<file path="src/rtl/prog_loader_if.sv">
// Byte-stream handshake plus instruction-memory write bus for the boot loader.
interface prog_loader_if #(
  parameter int unsigned ADDR_W = 32
);
  logic [7:0]        in_byte;
  logic              in_valid;
  logic              in_ready;
  logic              imem_we;
  logic [ADDR_W-1:0] imem_addr;
  logic [31:0]       imem_wdata;

  modport master (
    output in_byte, in_valid,
    input  in_ready, imem_we, imem_addr, imem_wdata
  );

  modport slave (
    input  in_byte, in_valid,
    output in_ready, imem_we, imem_addr, imem_wdata
  );
endinterface

</file>
<file path="src/rtl/prog_loader.sv">
// Boot-time loader: assembles big-endian words from a byte stream, writes them
// to instruction memory and releases the core once the XOR checksum matches.
module prog_loader #(
  parameter int unsigned MAX_WORDS = 256,
  parameter int unsigned ADDR_W    = 32
) (
  input  logic         clk,
  input  logic         reset,
  prog_loader_if.slave bus,
  output logic         cpu_hold,
  output logic         done,
  output logic         error
);

  localparam int unsigned CNT_W = 16;
  localparam logic [CNT_W-1:0] MAX_N = CNT_W'(MAX_WORDS);

  typedef enum logic [2:0] {
    CNT_HI, CNT_LO, DATA, WRITE, CHK, DONE, ERR
  } state_t;

  state_t             state_q, state_d;
  logic [CNT_W-1:0]   cnt_q, cnt_d;
  logic [CNT_W-1:0]   idx_q, idx_d;
  logic [1:0]         bcnt_q, bcnt_d;
  logic [7:0]         acc_q, acc_d;
  logic [31:0]        word_q, word_d;
  logic               we_q, we_d;
  logic [ADDR_W-1:0]  addr_q, addr_d;
  logic [31:0]        wdata_q, wdata_d;
  logic               hold_q, hold_d;
  logic               done_q, done_d;
  logic               err_q, err_d;

  logic               in_ready_c;
  logic               accept_c;
  logic [CNT_W-1:0]   n_c;
  logic [CNT_W-1:0]   idx_inc_c;
  logic [31:0]        word_next_c;

  // Ready decodes state only; gated by reset so nothing is taken while held
  always_comb begin
    in_ready_c = 1'b0;
    case (state_q)
      CNT_HI, CNT_LO, DATA, CHK: in_ready_c = 1'b1;
      default:                   in_ready_c = 1'b0;
    endcase
    in_ready_c = in_ready_c & reset;
  end

  assign accept_c    = bus.in_valid & in_ready_c;
  assign n_c         = {cnt_q[15:8], bus.in_byte};
  assign idx_inc_c   = idx_q + CNT_W'(1);
  assign word_next_c = {word_q[23:0], bus.in_byte};

  always_ff @(posedge clk or negedge reset) begin
    if (!reset) begin
      state_q <= CNT_HI;
      cnt_q   <= '0;
      idx_q   <= '0;
      bcnt_q  <= '0;
      acc_q   <= '0;
      word_q  <= '0;
      we_q    <= 1'b0;
      addr_q  <= '0;
      wdata_q <= '0;
      hold_q  <= 1'b1;
      done_q  <= 1'b0;
      err_q   <= 1'b0;
    end else begin
      state_q <= state_d;
      cnt_q   <= cnt_d;
      idx_q   <= idx_d;
      bcnt_q  <= bcnt_d;
      acc_q   <= acc_d;
      word_q  <= word_d;
      we_q    <= we_d;
      addr_q  <= addr_d;
      wdata_q <= wdata_d;
      hold_q  <= hold_d;
      done_q  <= done_d;
      err_q   <= err_d;
    end
  end

  // Next-state and next-output decode; write strobe is a one-cycle pulse
  always_comb begin
    state_d = state_q;
    cnt_d   = cnt_q;
    idx_d   = idx_q;
    bcnt_d  = bcnt_q;
    acc_d   = acc_q;
    word_d  = word_q;
    we_d    = 1'b0;
    addr_d  = addr_q;
    wdata_d = wdata_q;
    hold_d  = hold_q;
    done_d  = done_q;
    err_d   = err_q;

    case (state_q)
      CNT_HI: begin
        if (accept_c) begin
          cnt_d   = {bus.in_byte, 8'h00};
          state_d = CNT_LO;
        end
      end
      CNT_LO: begin
        if (accept_c) begin
          cnt_d = n_c;
          if (n_c == '0 || n_c > MAX_N) begin
            err_d   = 1'b1;
            state_d = ERR;
          end else begin
            idx_d   = '0;
            bcnt_d  = '0;
            acc_d   = '0;
            state_d = DATA;
          end
        end
      end
      DATA: begin
        if (accept_c) begin
          word_d = word_next_c;
          acc_d  = acc_q ^ bus.in_byte;
          bcnt_d = bcnt_q + 2'd1;
          if (bcnt_q == 2'd3) begin
            we_d    = 1'b1;
            addr_d  = ADDR_W'({idx_q, 2'b00});
            wdata_d = word_next_c;
            state_d = WRITE;
          end
        end
      end
      WRITE: begin
        idx_d   = idx_inc_c;
        state_d = (idx_inc_c == cnt_q) ? CHK : DATA;
      end
      CHK: begin
        if (accept_c) begin
          if (bus.in_byte == acc_q) begin
            done_d  = 1'b1;
            hold_d  = 1'b0;
            state_d = DONE;
          end else begin
            err_d   = 1'b1;
            state_d = ERR;
          end
        end
      end
      DONE:    state_d = DONE;
      ERR:     state_d = ERR;
      default: state_d = ERR;
    endcase
  end

  assign bus.in_ready   = in_ready_c;
  assign bus.imem_we    = we_q;
  assign bus.imem_addr  = addr_q;
  assign bus.imem_wdata = wdata_q;
  assign cpu_hold       = hold_q;
  assign done           = done_q;
  assign error          = err_q;

endmodule
</file>
<file path="src/flat_wrapper.sv">
// flat-port wrapper written by rule: the top's interface ports become plain ports
module prog_loader_flat 
#(
  parameter int unsigned MAX_WORDS = 256,
  parameter int unsigned ADDR_W    = 32
)
  (clk, reset, cpu_hold, done, error, bus_in_byte, bus_in_valid, bus_in_ready, bus_imem_we, bus_imem_addr, bus_imem_wdata);
  prog_loader_if #(.ADDR_W(ADDR_W)) bus_i ();
  input  logic clk;
  input  logic reset;
  output logic cpu_hold;
  output logic done;
  output logic error;
  input wire logic [$bits(bus_i.in_byte)-1:0] bus_in_byte;
  input wire logic [$bits(bus_i.in_valid)-1:0] bus_in_valid;
  output wire logic [$bits(bus_i.in_ready)-1:0] bus_in_ready;
  output wire logic [$bits(bus_i.imem_we)-1:0] bus_imem_we;
  output wire logic [$bits(bus_i.imem_addr)-1:0] bus_imem_addr;
  output wire logic [$bits(bus_i.imem_wdata)-1:0] bus_imem_wdata;
  assign bus_i.in_byte = bus_in_byte;
  assign bus_i.in_valid = bus_in_valid;
  assign bus_in_ready = bus_i.in_ready;
  assign bus_imem_we = bus_i.imem_we;
  assign bus_imem_addr = bus_i.imem_addr;
  assign bus_imem_wdata = bus_i.imem_wdata;
  prog_loader #(.MAX_WORDS(MAX_WORDS), .ADDR_W(ADDR_W)) u_core (.clk(clk), .reset(reset), .bus(bus_i), .cpu_hold(cpu_hold), .done(done), .error(error));
endmodule
</file>
<file path="config.mk">
export PLATFORM = asap7
export DESIGN_NAME = prog_loader_flat
export DESIGN_NICKNAME = d
export VERILOG_FILES = /design/src/rtl/prog_loader_if.sv /design/src/rtl/prog_loader.sv /design/src/flat_wrapper.sv
export SDC_FILE = /design/constraint.sdc
export NUM_CORES = 1
export LEC_CHECK = 0
export ABC_AREA = 0
export ABC_CLOCK_PERIOD_IN_PS = 680
export BUFFER_PORTS_ARGS = -buffer_cell BUFx2_ASAP7_75t_R
export CAP_MARGIN = 20
export CORE_UTILIZATION = 30
export CORNER = WC
export DETAILED_ROUTE_END_ITERATION = 8
export PLACE_DENSITY = 0.53
export SETUP_SLACK_MARGIN = 20.0
export SYNTH_ARGS = -nofsm -noshare
export SYNTH_HDL_FRONTEND = slang
export SYNTH_SLANG_ARGS = --single-unit
</file>
<file path="constraint.sdc">
# times in ps, capacitances in fF
create_clock -name clk -period 680 [get_ports clk]
set_clock_uncertainty 10 [all_clocks]
set_input_delay 34 -clock clk [delete_from_list [all_inputs] [get_ports clk]]
set_output_delay 34 -clock clk [all_outputs]
set_load 1 [all_outputs]
</file>
# Word level (Yosys, flattened, before mapping)

Index checks and enable logic that the tools add are counted.
Widths: inputs -> output; s select.

Bits in registers: 121
Logic and storage cells: 85
Input port bits: 11

Reduce and logical (&&, ||, !) cells: 17
Order comparisons: 1
Eq/ne operators: 16
$add $sub $neg: 2
Bitwise logic cells: 4
Mux-type cells: 32

Operators with widths:

| operator              | number |
|---|---|
| $pmux 16 s2           | 2 |
| $mux 16               | 3 |
| $mux 8                | 4 |
| $mux 3                | 7 |
| $pmux 3 s6            | 1 |
| $add 16x1->16 const B | 1 |
| $eq 16x16->1          | 1 |
| $gt 16x9->1 const B   | 1 |
| $logic_not 16->1      | 1 |
| $pmux 8 s2            | 1 |
| $reduce_and 3->1      | 5 |
| $ne 2x1->1 const B    | 6 |
| $reduce_and 5->1      | 2 |
| $eq 8x8->1            | 1 |
| $mux 1                | 8 |
| $mux 2                | 4 |
| $reduce_bool 2->1     | 4 |
| $xor 8x8->8           | 1 |
| $eq 3x2->1 const B    | 2 |
| $eq 3x3->1 const B    | 2 |
| $ne 2x2->1 const B    | 2 |
| $pmux 2 s2            | 1 |
| $reduce_and 4->1      | 1 |
| $reduce_or 4->1       | 1 |
| other kinds (9)       | 10 |

# Logic depth before layout (Yosys ltp)

Gate-level depths: netlist (run 1).

Depth in word-level cells: 7
Mapped depth: 10
Gate-level depth less buffers: 7

# Worst setup path after synthesis (run 1)

Ideal clock, no wire load.

Kind: register to register
Start: register u_core.idx_q[4]
End: register u_core.state_q[2]
Data required time: 634.6 ps
Setup slack: 85.6 ps
Cell stages (with the launch flop): 9
Clock period less this slack: 594.4 ps
Setup time: 35.4 ps
Arrival time: 549.0 ps
Cells stage by stage: DFFASRHQNx1 > OR5x1 > BUFx2 > OR3x1 > XNOR2x2 > OA21x2 > AND5x1 > AND5x1 > AO221x2

Word-level cells in the longest chain between the ends: 4

Ends and longest elaborated chain:

| element                | line               | source |
|---|---|---|
| from (decl)            | prog_loader.sv:24  | `logic [CNT_W-1:0] idx_q, idx_d;` |
| from (signal assigned) | prog_loader.sv:73  | `idx_q <= idx_d;` |
| $add 16x1->16          | prog_loader.sv:53  | `assign idx_inc_c = idx_q + CNT_W'(1);` |
| $eq 16x16->1           | prog_loader.sv:137 | `state_d = (idx_inc_c == cnt_q) ? CHK : DATA;` |
| $mux 3                 | prog_loader.sv:137 |  |
| $pmux 3 s6             | prog_loader.sv:101 | `case (state_q)` |
| to (signal assigned)   | prog_loader.sv:71  | `state_q <= state_d;` |
| to (decl)              | prog_loader.sv:22  | `state_t state_q, state_d;` |

Every way passes these cells.
A chain may end at the register's enable or synchronous reset.

# Worst setup path in the final report (run 1)

Start: register u_core.idx_q[3]
End: register u_core.state_q[2]

Same word-level chain as after synthesis.

==> impl_results.md, run 1 <==
* Status: finished, final reports clean
* CTS Root Cell: BUFx4
* Unrepaired setup endpoints after global routing: no
* CP top delay family: simple AND/OR/NAND/NOR gates
* Pin count of the biggest net entering global routing at 51
* Final min period at 612 ps
* Fraction of layout cells with a size suffix above 1 at 32.7%
* Most frequent cells in the layout: DFFASRHQNx1 (121), TIEHIx1 (121), BUFx2 (109)
* Final Max Slew Viols at 0
* Core area at 300 sq um
* Area Overhead vs Synth at 20.8%
* Cell area after layout at 110 sq um
* Clock buffer count from CTS at 17
* Post-synth top area share at 50.4%
* CP Max Fanout at 7
* Clock buffer depth at 2
* Final hold viol count at 0
* Routed Wire Length at 1.85 mm
* Peak supply drop at 1840 uV
* FF/Latch Area at 45.9 sq um
* Area occupied by multi-input gates at 37.0 sq um
* Cells after Synth at 618
* DRC Markers at 0
* Worst Tran Pin Value at 247 ps
* Filler cell count in the final layout at 1515
* Chip height at 19.4 um
* GRT Residual Overflow at 0
* Max Fclk at 1.63 GHz
* CP Capture Type: flip-flop
* Slowest cell on the critical path: DFFASRHQNx1
* CP Launch Type: flip-flop
* Worst skew pair latency at 124 ps
* Synth warn at 1
* Initial cell density of the core at 30.3%
* Final period util at 90.1%
* Setup Crit Path Kind: reg2reg
* Post-route ant nets at 0
* Buf/Inv on CP at 0
* Leakage at 1120 nW
* Post-DP Area at 103 sq um
* Placer Congestion at 0.546
* Buffers on Ports at 63
* Drt pass-1 iters at 3
* R2r setup slk at 68 ps
* Max-slew headroom at 22.7%
* # rows at 64
* Mapped Area at 91.1 sq um
* Leading area contributor after synthesis: DFFASRHQNx1
* Seq/Total Area, Yosys at 50.4%
* Die area at 377 sq um
* Hold crit path type: in2async
* Routed len/inst at 1.91 um
* CP Data Required Time at 762 ps
* CTS tree: built
* Worst Path Arrival at 694 ps
* Number of global-route vias before repair at 5538
* Global-route wire length before repair at 2.94 mm
* DRT iter0 DRCs at 90
* CTS Sinks at 121
* ANT cells at 0
* Post-detail-place hpwl at 1.25 mm
* Reg clk slew, reported paths at 23 ps
* Via density at 6.15
* Final setup vio count at 0
* Max incr delay on CP at 123 ps
* Overall routing resource usage at 6.16%
* Netlist cell types at 36
* Nets at 838
* Synth top area cells: DFFASRHQNx1 (50%), OA21x2 (6.3%), AO21x1 (5.0%), NAND2x1 (4.9%), BUFx2 (3.9%)
* Max-cap check violation count at 0
* H-tree lvl count at 4
* Setup Fix Bufs, Post-CTS at 0
* Fin util at 36.6%
* Crit-path cells: OR4x2 -> OR3x2 -> OR3x2 -> XNOR2x1 -> AND5x1 -> AND5x1 -> AO221x2
* Die Width at 19.4 um
* I/O Pins at 80
* Setup TNS at 0 ps
* PD cells at 6370 nW/um^2
* Seq cells post-synth at 121
* Average cell area after synthesis at 0.147 sq um
* Routed via count at 5953
final timing paths:
check                                  start                end  depth (start not counted)
max                          u_core.idx_q[3]  u_core.state_q[2]                          7
min                                    reset    u_core.acc_q[6]                          4
max reg2reg                  u_core.idx_q[3]  u_core.state_q[2]                          7
min reg2reg                u_core.word_q[22]  u_core.word_q[22]                          1
max in group asynchronous              reset    u_core.cpu_hold                          4
min in group clk                bus_in_valid  u_core.state_q[1]                          5
worst min-delay path: cells and delay by family:
family   cells  cell delay, ps
buf+inv      4             156
layer usage:
layer,up-vias,track usage (%),routed length [um]
M7,-,0,0
M1,2268,-,-
M3,221,11.8,888
M4,62,1.74,95
M6,0,0,0
M5,0,1.86,52
M2,3402,14.9,814
area by class of cell:
cell class	count	share of cell area [%]
Clock buffer	25	4.35
Clock inverter	7	0.570
Inverter	74	2.98
Multi-Input combinational cell	361	33.6
Sequential cell	121	41.7
Tap cell	128	3.39
Tie cell	137	5.45
Timing Repair Buffer	115	7.95
state kept, by name, indices dropped and copies added, names as in the netlist:
signal                 count
u_core.acc_q               8
u_core.bcnt_q              2
u_core.bus.imem_addr      16
u_core.bus.imem_wdata     32
u_core.bus.imem_we         1
u_core.cnt_q              16
u_core.cpu_hold            1
u_core.done                1
u_core.error               1
u_core.idx_q              16
u_core.state_q             3
u_core.word_q             24
cell usage after synthesis:
cell type / instances
TIELOx1: 1
BUFx2: 49
NAND2x1: 51
BUFx8: 1
OR3x2: 3
BUFx5: 2
XNOR2x1: 2
INVx1: 73
INVx2: 1
AND2x2: 21
DFFASRHQNx1: 121
OA21x2: 56
OR4x1: 2
XNOR2x2: 20
AO21x1: 52
AO32x1: 5
OR4x2: 3
AOI21x1: 21
AND3x1: 31
AND5x1: 3
OAI21x1: 20
OA211x2: 4
OR2x4: 1
BUFx3: 5
OR2x2: 5
NOR2x1: 28
AOI211x1: 1
OR5x1: 2
XOR2x2: 11
OR2x6: 1
BUFx6f: 3
TIEHIx1: 1
AO221x2: 1
MAJx2: 1
OR3x1: 9
AND4x1: 7
cells by family after synthesis:
logic type,share of synthesized area (%)
xor gates and xnor gates,5.84
and+or+nand+nor,16.6
buffers and inverters,8.90
AOI/OAI and AO/OA,18.0
adders and majority gates,0.144
other,0.0960
DFF,50.4
power by group:
part / internal [mW] / total, mW / switching, mW
clock network: 0.117 / 0.187 / 0.0703
registers: 0.240 / 0.277 / 0.0364
logic: 0.121 / 0.236 / 0.115
metrics by stage:
stage               worst slack [ps]  hold slack, ps  total power, mW  instances
floorplan                       85.6           -18.8            0.461        753
detailed placement              71.5            52.2            0.518        908
finish                          67.5            9.52            0.701        968
CTS                             66.3            8.80            0.708        968
global route                    55.7            10.2            0.730        968
global placement                72.5            51.9            0.516        908
timing repair:
item,in CTS,in global routing
resized for setup,0,0
endpoints found under the hold margin,77,0
hold buffers,28,0
Note: power is estimated with default switching activity, not from simulation.
==> run 2, diff against run 1 <==
--- a/config.mk
+++ b/config.mk
@@ -7,12 +7,12 @@
 export LEC_CHECK = 0
 export ABC_AREA = 0
 export ABC_CLOCK_PERIOD_IN_PS = 680
-export BUFFER_PORTS_ARGS = -buffer_cell BUFx2_ASAP7_75t_R
 export CAP_MARGIN = 20
 export CORE_UTILIZATION = 30
 export CORNER = WC
 export DETAILED_ROUTE_END_ITERATION = 8
-export PLACE_DENSITY = 0.53
+export DONT_BUFFER_PORTS = 1
+export PLACE_DENSITY = 0.51
 export SETUP_SLACK_MARGIN = 20.0
 export SYNTH_ARGS = -nofsm -noshare
 export SYNTH_HDL_FRONTEND = slang
==> impl_results.md, run 2 (synthesis results as in run 1) <==
* Hold path startpoint: bus_in_byte[0]
* Status: finished, final reports clean
* Global-route wire length before repair at 2.97 mm (+0.92%)
* CP top delay family: simple AND/OR/NAND/NOR gates
* Slowest cell on the critical path: DFFASRHQNx1
* ANT cells at 0 (unchanged)
* CP Launch Type: flip-flop
* Core area at 300 sq um (unchanged)
* Most frequent cells in the layout: DFFASRHQNx1 (121), TIEHIx1 (121), INVx1 (73)
* CP Data Required Time at 761 ps (about the same)
* Placer Congestion at 0.530 (-3.0%)
* CP Max Fanout at 9 (+2)
* Area occupied by multi-input gates at 37.0 sq um (unchanged)
* Post-route ant nets at 0 (unchanged)
* Final hold viol count at 0 (unchanged)
* CTS tree: built
* Worst Tran Pin Value at 244 ps (-3.29 ps)
* GRT Residual Overflow at 0 (unchanged)
* Worst Path Arrival at 682 ps (-12 ps)
* Post-DP Area at 97.6 sq um (-4.8%)
* Final setup vio count at 0 (unchanged)
* Buf/Inv on CP at 1 (+1)
* Area Overhead vs Synth at 16.6%
* Drt pass-1 iters at 4 (+1)
* Pin count of the biggest net entering global routing at 121 (+140%)
* RR Startpoint: u_core.idx_q[1]
* Max-slew headroom at 23.7% (+1.0 points)
* PD cells at 6130 nW/um^2 (-3.7%)
* Crit-path cells: BUFx2 -> OR5x1 -> OR3x1 -> XNOR2x2 -> OA21x2 -> AND5x1 -> AND5x1 -> AO221x2
* Initial cell density of the core at 30.3% (unchanged)
* Via density at 6.30 (+2.5%)
* Cell area after layout at 106 sq um (-3.5%)
* Die area at 377 sq um (unchanged)
* Nets at 795 (-5.1%)
* Setup Fix Bufs, Post-CTS at 0 (unchanged)
* Clock buffer count from CTS at 17 (unchanged)
* H-tree lvl count at 4 (unchanged)
* Worst skew pair latency at 124 ps (about the same)
* Critical path origin: u_core.idx_q[1]
* FF/Latch Area at 45.9 sq um (unchanged)
* Filler cell count in the final layout at 1491 (-1.6%)
* Final period util at 88.3% (-1.7 points)
* Critical Path Most Common Cell: AND5x1
* Reg clk slew, reported paths at 21 ps (-2 ps)
* # rows at 64 (unchanged)
* Routed via count at 5813 (-2.4%)
* Chip height at 19.4 um (unchanged)
* Peak supply drop at 1660 uV (-9.5%)
* Fraction of layout cells with a size suffix above 1 at 28.8% (-3.9 points)
* Buffers on Ports at 0 (-100%)
* Clock buffer depth at 2 (unchanged)
* Setup TNS at 0 ps (unchanged)
* Setup Crit Path Kind: reg2reg
* Largest register FFs at 32 (unchanged)
* Hold crit path type: in2reg
* WL M2 at 857 um (+5.3%)
* Routed len/inst at 2.09 um (+9.5%)
* Max-cap check violation count at 0 (unchanged)
* Final Max Slew Viols at 0 (unchanged)
* Routed Wire Length at 1.93 mm (+4.3%)
* Unrepaired setup endpoints after global routing: no
* Number of global-route vias before repair at 5017 (-9.4%)
* Final min period at 601 ps (-11.8 ps)
* M4 WL at 146 um (+54%)
* CP Capture Type: flip-flop
* Max incr delay on CP at 92 ps (-31 ps)
* CTS Root Cell: BUFx4
* I/O Pins at 80 (unchanged)
* Die Width at 19.4 um (unchanged)
* DRC Markers at 0 (unchanged)
* Post-detail-place hpwl at 1.22 mm (-2.1%)
* Overall routing resource usage at 6.34% (+0.17 points)
* CTS Sinks at 121 (unchanged)
* Leakage at 1060 nW (-5.4%)
* DRT iter0 DRCs at 95 (+5.6%)
* Cts hold-fix bufs at 49 (+75%)
* Max Fclk at 1.66 GHz (+2.0%)
* Wire length on M3 at 879 um (-1.0%)
==> run 2: worst register-to-register path, stage by stage (launching register included) <==
cell and delay, ps:
DFFASRHQNx1 92, BUFx2 58, OR5x1 79, OR3x1 65, XNOR2x2 50, OA21x2 31, AND5x1 61, AND5x1 69
AO221x2 53
==> run 2: through the flow <==
stage / std cells / hold slack, ps / util [%] / worst slack (ps) / power, mW
6_report: 922 / 6.76 / 35.4 / 79.4 / 0.651
5_1_grt: 922 / 0.748 / 35.4 / 65.3 / 0.679
4_1_cts: 921 / 0.209 / 35.3 / 77.7 / 0.658
3_5_place_dp: 843 / 1.93 / 32.5 / 75.6 / 0.479
3_3_place_gp: 843 / 1.79 / 32.5 / 88.7 / 0.478
2_1_floorplan: 753 / -18.8 / - / 85.6 / 0.461
==> run 2: worst paths after layout <==
kind | end | slack, ps | depth (start not counted)
setup / recovery | u_core.state_q[2] | 79 | 8
hold / removal | u_core.cnt_q[8] | 7 | 4
setup reg to reg | u_core.state_q[2] | 79 | 8
hold reg to reg | u_core.cpu_hold | 77 | 1
max in group asynchronous | u_core.bus.imem_addr[14] | 493 | 6
min in group asynchronous | u_core.cpu_hold | 23 | 6
==> run 2: layer usage <==
layer / up-vias / track usage, % / part of all wire [%]
M1: 2179 / - / -
M2: 3315 / 15.7 / 44
M3: 261 / 11.4 / 46
M4: 58 / 2.45 / 7.6
M5: 0 / 1.66 / 2.5
M6: 0 / 0 / 0
M7: - / 0 / 0
==> run 2: power breakdown <==
part	internal (mW)	switching (mW)
Combinational	0.0955	0.109
Sequential	0.240	0.0356
Clock	0.104	0.0664
Total	0.439	0.211
==> run 2: layout make-up <==
cell class,count,area share [%]
sequential,121,43.2
multi-input combinational,361,34.8
tie,137,5.64
timing repair buffer,72,5.26
clock buffer,23,4.02
tap,128,3.51
inverter,74,3.09
clock inverter,6,0.453
==> run 3, diff against run 2 <==
--- a/config.mk
+++ b/config.mk
@@ -6,7 +6,7 @@
 export NUM_CORES = 1
 export LEC_CHECK = 0
 export ABC_AREA = 0
-export ABC_CLOCK_PERIOD_IN_PS = 680
+export ABC_CLOCK_PERIOD_IN_PS = 673
 export CAP_MARGIN = 20
 export CORE_UTILIZATION = 30
 export CORNER = WC
==> constraint.sdc (replaced) <==
# times in ps, capacitances in fF
create_clock -name clk -period 673 [get_ports clk]
set_clock_uncertainty 10 [all_clocks]
set_input_delay 33.65 -clock clk [delete_from_list [all_inputs] [get_ports clk]]
set_output_delay 33.65 -clock clk [all_outputs]
set_load 1 [all_outputs]
==> impl_results.md, run 3 (synthesis results as in run 1) <==
* Status: finished, final reports clean
* Setup WS post-layout at 53.7 ps (-25.7 ps)
* Setup slack after placement at 60.4 ps (-15.3 ps)
* Post-detail-place hpwl at 1.21 mm (-0.63%)
* Clock buffer depth at 2 (unchanged)
* Pin count of the biggest net entering global routing at 121 (unchanged)
* Drt pass-1 iters at 3 (-1)
* Post-route ant nets at 0 (unchanged)
* Final setup vio count at 0 (unchanged)
* Via density at 6.30 (about the same)
* DRC Markers at 0 (unchanged)
* Worst skew pair latency at 125 ps (about the same)
* Setup TNS at 0 ps (unchanged)
* Overall routing resource usage at 6.38% (+0.044 points)
* Final hold viol count at 0 (unchanged)
* Most frequent cells in the layout: DFFASRHQNx1 (121), TIEHIx1 (121), INVx1 (73)
* Leakage at 1060 nW (+0.38%)
* Die area at 377 sq um (unchanged)
* CP Data Required Time at 754 ps (-8 ps)
* Initial cell density of the core at 30.3% (unchanged)
* R2R depth at 7 (-1)
* CP Capture Type: flip-flop
* Number of global-route vias before repair at 5245 (+4.5%)
* Worst Hold Path Cells at 4 (unchanged)
* Core area at 300 sq um (unchanged)
* Buffers on Ports at 0 (unchanged)
* H-tree lvl count at 4 (unchanged)
* Max-cap check violation count at 0 (unchanged)
* Worst Tran Pin Value at 232 ps (-12.6 ps)
* DRT iter0 DRCs at 132 (+39%)
* Final period util at 92.0% (+3.7 points)
* Critical Path Sink: u_core.state_q[2]
* Final min period at 619 ps (+18.7 ps)
* Worst Path Arrival at 700 ps (+18 ps)
* Max Fclk at 1.61 GHz (-3.0%)
* CTS tree: built
* Levels on crit path at 7 (-1)
* Unrepaired setup endpoints after global routing: no
* Setup Crit Path Kind: reg2reg
* GRT Residual Overflow at 0 (unchanged)
* Fin util at 35.4% (+0.083 points)
* Final hold slack at 5.31 ps (-1.45 ps)
* Routed Wire Length at 1.93 mm (-0.26%)
* Crit-path cells: OR4x2 -> OR3x2 -> OR3x2 -> XNOR2x1 -> AND5x1 -> AND5x1 -> AO221x2
* Global-route wire length before repair at 2.98 mm (+0.27%)
* # rows at 64 (unchanged)
* CP Launch Type: flip-flop
* CTS Sinks at 121 (unchanged)
* Max-slew headroom at 27.6% (+3.9 points)
* Buf/Inv on CP at 0 (-1)
* Filler cell count in the final layout at 1486 (-0.34%)
* R2r setup slk at 54 ps (-26 ps)
* Clock buffer count from CTS at 17 (unchanged)
* Cts hold-fix bufs at 51 (+4.1%)
* Slowest cell on the critical path: DFFASRHQNx1
* Hold crit path type: in2reg
* ANT cells at 0 (unchanged)
* PD cells at 6180 nW/um^2 (+0.91%)
* Nets at 798 (+0.38%)
* Setup Fix Bufs, Post-CTS at 0 (unchanged)
* Largest register FFs at 32 (unchanged)
* Final Max Slew Viols at 0 (unchanged)
* Reg2Reg Capture Point: u_core.state_q[2]
* Chip height at 19.4 um (unchanged)
* Placer Congestion at 0.532 (+0.43%)
* CTS Root Cell: BUFx4
* Critical path origin: u_core.idx_q[3]
* Reg clk slew, reported paths at 21 ps (about the same)
* Die Width at 19.4 um (unchanged)
* Routed via count at 5835 (+0.38%)
* Area Overhead vs Synth at 16.9%
* Peak supply drop at 1450 uV (-13%)
* CP Max Fanout at 7 (-2)
* CP top delay family: simple AND/OR/NAND/NOR gates
* I/O Pins at 80 (unchanged)
* RR Startpoint: u_core.idx_q[3]
* Fraction of layout cells with a size suffix above 1 at 29.2% (+0.36 points)
* Max incr delay on CP at 123 ps (+31 ps)
* Routed len/inst at 2.08 um (-0.69%)
[run 3: power by group]
| group | leakage, nW | switching [mW] | internal (mW) |
|---|---|---|---|
| logic | 665 | 0.108 | 0.0970 |
| registers | 303 | 0.0382 | 0.243 |
| clock network | 93.9 | 0.0672 | 0.105 |
| total | 1060 | 0.213 | 0.444 |
[run 3: worst register-to-register path, delay by kind of cell (launching register included)]
family,cells,stage delay [ps]
DFF,1,123
AOI/OAI and AO/OA,1,54
and+or+nand+nor,5,375
xor gates and xnor gates,1,23
[run 3: area by class of cell]
cell class / count / area (sq um) / area share, %
tie cells: 137 / 5.99 / 5.63
clock inverters: 6 / 0.481 / 0.452
multi-input cells: 361 / 37.0 / 34.8
clock buffers: 24 / 4.32 / 4.05
inverters: 74 / 3.28 / 3.08
flip-flops and latches: 121 / 45.9 / 43.1
well taps: 128 / 3.73 / 3.51
repair buffers: 75 / 5.79 / 5.44
[run 3: worst min-delay path by stage]
| stage | startpoint | to | slack, ps |
|---|---|---|---|
| after floorplan | reset | u_core.cpu_hold | -19 |
| after global placement | reset | u_core.bus.imem_wdata[11] | 1 |
| after detailed placement | reset | u_core.bus.imem_wdata[14] | 1 |
| final | bus_in_byte[3] | u_core.word_q[3] | 5 |
| after CTS | bus_in_byte[0] | u_core.cnt_q[8] | 1 |
| after global routing | bus_in_byte[3] | u_core.word_q[3] | 0.4 |
[run 3: routing by layer]
layer | vias up | routed length, um | track usage [%]
M7 | - | 0 | 0
M6 | 0 | 0 | 0
M5 | 0 | 54 | 1.85
M4 | 61 | 150 | 2.39
M3 | 264 | 872 | 11.6
M2 | 3324 | 849 | 15.6
M1 | 2186 | - | -
[run 3: through the flow]
stage | cell area [sq um] | power, mW | instances
final | 106 | 0.658 | 926
after global routing | 106 | 0.687 | 926
after CTS | 106 | 0.666 | 925
after detailed placement | 97.7 | 0.484 | 844
after global placement | 97.7 | 0.483 | 844
after floorplan | 97.0 | 0.466 | 753
